File: src/rtl/scan_decoder.sv
`default_nettype none
// ============================================================================
//  Module   : scan_decoder
//  Purpose  : Registered one-hot output decoder with direct (handshaked) and
//             auto-scan modes. Optional sticky out-of-range flag `err` when
//             macro SCAN_DECODER_ERR_EN is defined.
//  Revision : 1.0 - initial release
// ============================================================================
module scan_decoder #(
    parameter int SEL_W    = 2,
    parameter int NUM_OUT  = 4,
    parameter int SCAN_DIV = 4
) (
    input  logic               clk,
    input  logic               rst_n,
    input  logic               en,
    input  logic               mode,
    input  logic               in_valid,
    output logic               in_ready,
    input  logic [SEL_W-1:0]   sel,
    output logic [NUM_OUT-1:0] out,
    output logic               out_valid,
    output logic [SEL_W-1:0]   scan_idx
`ifdef SCAN_DECODER_ERR_EN
    ,
    output logic               err
`endif
);

    localparam int DIV_W = (SCAN_DIV > 1) ? $clog2(SCAN_DIV) : 1;

    localparam logic [1:0] c_ST_IDLE = 2'd0;
    localparam logic [1:0] c_ST_HOLD = 2'd1;
    localparam logic [1:0] c_ST_SCAN = 2'd2;

    localparam logic [NUM_OUT-1:0] c_HOT0     = {{(NUM_OUT-1){1'b0}}, 1'b1};
    localparam logic [SEL_W-1:0]   c_LAST_IDX = SEL_W'(NUM_OUT - 1);
    localparam logic [DIV_W-1:0]   c_DIV_LAST = DIV_W'(SCAN_DIV - 1);

    logic [1:0]         r_state;
    logic [1:0]         w_state_nxt;
    logic [NUM_OUT-1:0] r_out;
    logic [NUM_OUT-1:0] w_out_nxt;
    logic               r_out_valid;
    logic               w_out_valid_nxt;
    logic [SEL_W-1:0]   r_idx;
    logic [SEL_W-1:0]   w_idx_nxt;
    logic [SEL_W-1:0]   w_idx_inc;
    logic [DIV_W-1:0]   r_div;
    logic [DIV_W-1:0]   w_div_nxt;
    logic               w_xfer;
    logic [NUM_OUT-1:0] w_sel_hot;
    logic [NUM_OUT-1:0] w_scan_hot;

    // A shift past the top bit yields zero, so out-of-range selects decode to all-zero.
    assign in_ready   = en & ~mode & rst_n;
    assign w_xfer     = in_valid & in_ready;
    assign w_sel_hot  = c_HOT0 << sel;
    assign w_idx_inc  = (r_idx == c_LAST_IDX) ? '0 : r_idx + 1'b1;
    assign w_scan_hot = c_HOT0 << w_idx_inc;

    always_ff @(posedge clk) begin
        if (!rst_n) begin
            r_state <= c_ST_IDLE;
        end else begin
            r_state <= w_state_nxt;
        end
    end

    // A transfer accepted on the cycle mode drops wins over the return to IDLE.
    always_comb begin
        w_state_nxt = r_state;
        if (!en) begin
            w_state_nxt = c_ST_IDLE;
        end else if (mode) begin
            w_state_nxt = c_ST_SCAN;
        end else if (w_xfer) begin
            w_state_nxt = c_ST_HOLD;
        end else if (r_state == c_ST_SCAN) begin
            w_state_nxt = c_ST_IDLE;
        end
    end

    always_comb begin
        w_out_nxt       = r_out;
        w_out_valid_nxt = 1'b0;
        w_idx_nxt       = r_idx;
        w_div_nxt       = r_div;
        if (!en) begin
            w_out_nxt = '0;
        end else if (mode) begin
            if (r_state != c_ST_SCAN) begin
                w_idx_nxt       = '0;
                w_div_nxt       = '0;
                w_out_nxt       = c_HOT0;
                w_out_valid_nxt = 1'b1;
            end else if (r_div == c_DIV_LAST) begin
                w_div_nxt       = '0;
                w_idx_nxt       = w_idx_inc;
                w_out_nxt       = w_scan_hot;
                w_out_valid_nxt = 1'b1;
            end else begin
                w_div_nxt = r_div + 1'b1;
            end
        end else if (w_xfer) begin
            w_out_nxt       = w_sel_hot;
            w_out_valid_nxt = 1'b1;
        end else if (r_state == c_ST_SCAN) begin
            w_out_nxt = '0;
        end
    end

    always_ff @(posedge clk) begin
        if (!rst_n) begin
            r_out       <= '0;
            r_out_valid <= 1'b0;
            r_idx       <= '0;
            r_div       <= '0;
        end else begin
            r_out       <= w_out_nxt;
            r_out_valid <= w_out_valid_nxt;
            r_idx       <= w_idx_nxt;
            r_div       <= w_div_nxt;
        end
    end

    assign out       = r_out;
    assign out_valid = r_out_valid;
    assign scan_idx  = r_idx;

`ifdef SCAN_DECODER_ERR_EN
    logic r_err;

    always_ff @(posedge clk) begin
        if (!rst_n) begin
            r_err <= 1'b0;
        end else if (w_xfer && (w_sel_hot == '0)) begin
            r_err <= 1'b1;
        end
    end

    assign err = r_err;
`endif

endmodule
`default_nettype wire

File: config.mk
export PLATFORM = asap7
export DESIGN_NAME = scan_decoder
export DESIGN_NICKNAME = d
export VERILOG_FILES = /design/src/rtl/scan_decoder.sv
export SDC_FILE = /design/constraint.sdc
export NUM_CORES = 1
export LEC_CHECK = 0
export BUFFER_PORTS_ARGS = -buffer_cell BUFx2_ASAP7_75t_R
export CORE_AREA = 1.5 1.5 6.1 6.3
export CORNER = TC
export DETAILED_ROUTE_END_ITERATION = 8
export DIE_AREA = 0 0 7.6 7.8
export GPL_TIMING_DRIVEN = 0
export PLACE_DENSITY = 0.68
export SYNTH_ARGS = -nofsm -noshare
export SYNTH_HDL_FRONTEND = slang
export SYNTH_SLANG_ARGS = --single-unit
File: constraint.sdc
# times in ps, capacitances in fF
create_clock -name clk -period 350 [get_ports clk]
set_input_delay 52.5 -clock clk [delete_from_list [all_inputs] [get_ports clk]]
set_output_delay 52.5 -clock clk [all_outputs]
set_load 0.5 [all_outputs]
# After elaboration in Yosys (flattened, before gate mapping)
# Cells that the tools add are included.
# classes
addsub	2
eq_ne	5
shift	2
mux	17
bitwise_logic	6
reduce_logical	8
# op_table
op	count
4-bit two-way mux	5
2-bit two-way mux	8
1-bit by 2-bit left shift with 4-bit output, first input constant	2
2-bit equality test, second input constant	3
2-bit AND reduction	3
2-bit by 1-bit adder with 2-bit output, second input constant	2
1-bit two-way mux	4
2-bit nonzero test	2
1-bit AND	3
3-bit by 1-bit != test with 1-bit output, second input constant	1
1-bit NOT	3
3-bit AND reduction	1
3-bit nonzero test	1
3-bit OR reduction	1
2-bit != test, second input constant	1
# totals
regBits	11

# Longest topological paths before layout
# depth
ltp_word	6
mapped_depth	5
mapped_depth_nobuf	4

# Worst setup path before layout
# OpenSTA, ideal clock, no wires.
# synth_timing
path_kind	reg-to-reg
from	register r_div[0]
to	register r_out[0], in the netlist out[0]
setup_ps	20.1
arrival_time_ps	201.0
required_time_ps	329.9
path_slack_ps	128.9
path_stages_with_launch	5
n_path_buf	0
synth_period_minus_slack_ps	221.1
cell_sequence	DFFHQNx1 -> OR2x2 -> AND4x1 -> OR2x2 -> OA211x2
# synth_via
elab_chain_len	3
# synth_lines
item	line	text
start: declaration	49	logic [DIV_W-1:0] r_div;
start signal: assignment	123	r_div <= w_div_nxt;
2-bit equality test	97	end else if (r_div == c_DIV_LAST) begin
3-bit by 1-bit != test with 1-bit output (no source line)	-	
2-bit AND reduction (no source line)	-	
end signal: assignment	120	r_out <= w_out_nxt;
end: declaration	42	logic [NUM_OUT-1:0] r_out;
# Every way passes these cells.
# A chain may end at the register's enable or synchronous reset.

# Worst setup path in the final report
# layout_timing
from	register r_div[0]
to	register r_out[2], in the netlist out[2]
# The elaborated chain is that of the path after synthesis.

==> metrics.md <==
| Metric | Value |
|---|---|
| Critical Path Start Type | flop |
| # Max-Cap Violations | 0 |
| Clock buffers created by TritonCTS | 3 |
| Average routed wire per standard cell | 1.282 um |
| Post-CTS setup-driven buffer insertion count | 0 |
| M4 GRT Util | 0.01858 |
| Detailed-placement wirelength estimate | 124.6 um |
| Length of the first detailed-routing pass in iterations | 3 |
| Post-placement cell area | between 10 and 15 um^2 |
| Die footprint | 59.28 um^2 |
| Most area-hungry cell type in the Yosys netlist | DFFHQNx1 |
| Count of final max-slew check failures | 0 |
| Maximum number of buffers from clock root to sink | 2 |
| Overall via count from detail_route | around 680 |
| Share of layout cells above drive strength 1 | 0.4111 |
| Clock insertion delay at the later pin of the skew report | 41 ps |
| Gr busiest metal | M3 |
| Tightest Hold Check Type | input pin to flop |
| Antenna Cells | 0 |
| Filler Cell Count | 123 |
| ANT nets after route | 0 |
| #FFs+latches synth | 11 |
| Die boundary width | 7.600 um |
| Slew at the pin closest to its max-slew limit | 91.48 ps |
| Number of design rule violations left after detail routing | 0 |
| Die outline height | 7.800 um |
| Final hold violations | 0 |
| Switching share of total power | 0.2641 |
| Via count of the first global-routing pass | 670 |
| Core footprint | 20.82 um^2 |
| Share of the synthesized area in the top cell type | 0.3531 |
| Area of all placed cells without fillers | around 11 um^2 |
| CTS H-Tree Depth | 1 |
| Standby leakage power | 9.552 nW |
| M3 routing resource usage after global routing | 0.06652 |
| CTS tree | done |
| Maximum number of pins on one net before global-route repair | 11 |
| Count of clock tree sinks | 11 |
| Average size of a mapped cell | 0.1227 um^2 |
| Shortest period the worst path allows | between 200 and 250 ps |
| Fraction of M2 tracks used by global routing | 0.06634 |
| First DRT Iteration DRCs | 23 |
| PnR Total Power | 0.07641 mW |
| Part of the Yosys area used for sequential elements | 0.3531 |
| Pwr dens | 6797 nW/um^2 |
| Total grt overflow | 0 |
| Biggest area contributors in the synthesized netlist | DFFHQNx1, OAI21x1, AND2x2 |
| Final weighted congestion in routability-driven placement | 0.4754 |
| Number of hold buffers added after CTS | 0 |
| Syn-to-layout area delta | 23.76% |
| Largest clock skew in the final design | 2.603 ps |
| Relative slew margins | 0.7141 |
| Finished Layout Cells | approximately 120 |
| Count of boundary I/O pins | 15 |
| Area of the mapped netlist | around 9 um^2 |
| Net Sw Power | roughly 0.020 mW |
| Cell variety after synth | 22 |
| Clock power frac | 0.321 |
| Cell count after synthesis | 74 |
| Syn_nets | 81 |
| Tcrit/Tclk final | 0.6588 |
| Largest fanout of any net on the critical path | 5 |
| Synth Flop Type | DFFHQNx1 |
| Design internal power | 0.05622 mW |
| Total negative slack | 0 ps |
| Highest ir drop seen on vdd | 2.047 mV |
| Avg Vias per Cell | 5.460 |
| Clock root cell | BUFx2 |
| YS warnings | 1 |
| Fraction of registers with async set/reset | 0 |
| Placed cell count | 120 |
| WP data required | 380 ps |
| Result of the run | finished clean |
| Combinational fraction of design power | 0.165 |
| Number of nets in the layout | 98 |
| Endpoint class of the critical path | flop |
| Commonest non-fill, non-tap cells in the layout | BUFx2, INVx1, DFFHQNx1, AND2x2, AND3x1 |
| CTS clock-pin slew for the worst setup and hold paths | 22 ps |
| Critical path arrival | 260 ps |
| Total setup violations reported at the end of the flow | 0 |
| Critical Setup Path Class | flop to flop |
| Initial core utilization | 0.4363 |
| Setup repair after global routing missed its margin | false |
| Number of rows created at floorplan | 17 |
| Count of port buffers added during placement | 12 |
| Total global routing track utilization | 0.03614 |
| First-pass GRT wire length | about 270 um |
| Routed wire length | 159 um |
| Most common library cell in the layout ignoring fill and taps | BUFx2 |
| Portion of total power attributed to sequential cells | 0.514 |
| Number of instances resized during post-cts repair | 0 |
| Top achievable clock speed | 4.337 GHz |
==> routing by layer <==
layer  part of all wire  routed length [um]
M7                    0                   0
M2                 0.37                  59
M4                0.082                  13
M3                 0.47                  74
M6                    0                   0
M5                0.069                  11
==> Yosys cell counts, drive strengths merged, types with 2 or more instances <==
cell,count
AND2,6
AND3,6
AND4,4
AO21,2
AO32,4
BUF,3
DFFHQN,11
INV,13
NOR2,3
OA21,3
OA211,4
OAI21,5
OR2,3
==> layout make-up <==
cell class,instances,area [um^2],area share
inverter,13,0.5978,0.05318
sequential,11,3.208,0.2853
multi-input combinational,47,4.957,0.4410
buffer,3,0.3208,0.02853
tap,34,0.9914,0.08820
timing repair buffer,12,0.8748,0.07782
clock buffer,4,0.2916,0.02594
==> logic make-up (layout without fill, tap and decap cells) <==
group | Yosys count | after routing | synth area share
AND/OR/NAND/NOR | 26 | 26 | 0.2681
AO/OA/AOI/OAI | 21 | 21 | 0.2777
buffers and inverters | 16 | 32 | 0.1011
flip-flops | 11 | 11 | 0.3531
==> state kept, by name, summed over array words and instances (netlist names) <==
register / count
out_valid: 1
out: 4
r_div: 2
scan_idx: 2
r_state: 2
==> metrics by stage <==
| step | hold slack, ps | utilization | setup slack (ps) |
|---|---|---|---|
| 5_1_grt | 26.45 | 0.5399 | 117.1 |
| 3_5_place_dp | 70.52 | 0.5259 | 116.2 |
| 4_1_cts | 26.80 | 0.5399 | 119.8 |
| 2_1_floorplan | 63.16 | - | 128.9 |
| 6_report | 26.82 | 0.5399 | 119.4 |
| 3_3_place_gp | 69.86 | 0.5259 | 117.4 |
==> worst max-delay path: stages (launching register included) <==
cell	delay [ps]
DFFHQNx1	72
OR2x2	33
AND4x1	52
OR2x2	33
OA211x2	27
==> worst paths after layout <==
| check | cells past startpoint | from | endpoint | slack (ps) |
|---|---|---|---|---|
| max | 4 | r_div[0] | out[2] | 119 |
| min | 2 | rst_n | r_div[1] | 27 |
| max reg2reg | 4 | r_div[0] | out[2] | 119 |
| min reg2reg | 2 | r_div[1] | r_div[1] | 70 |
==> power groups by stage <==
stage,Clock [mW],Sequential (mW),Combinational (mW)
detailed placement,0,0.0408,0.0126
global route,0.0259,0.0393,0.0134
CTS,0.0245,0.0393,0.0127
floorplan,0,0.0407,0.00939
finish,0.0245,0.0393,0.0126
global placement,0,0.0408,0.0126
(Power assumes the default switching activity.)
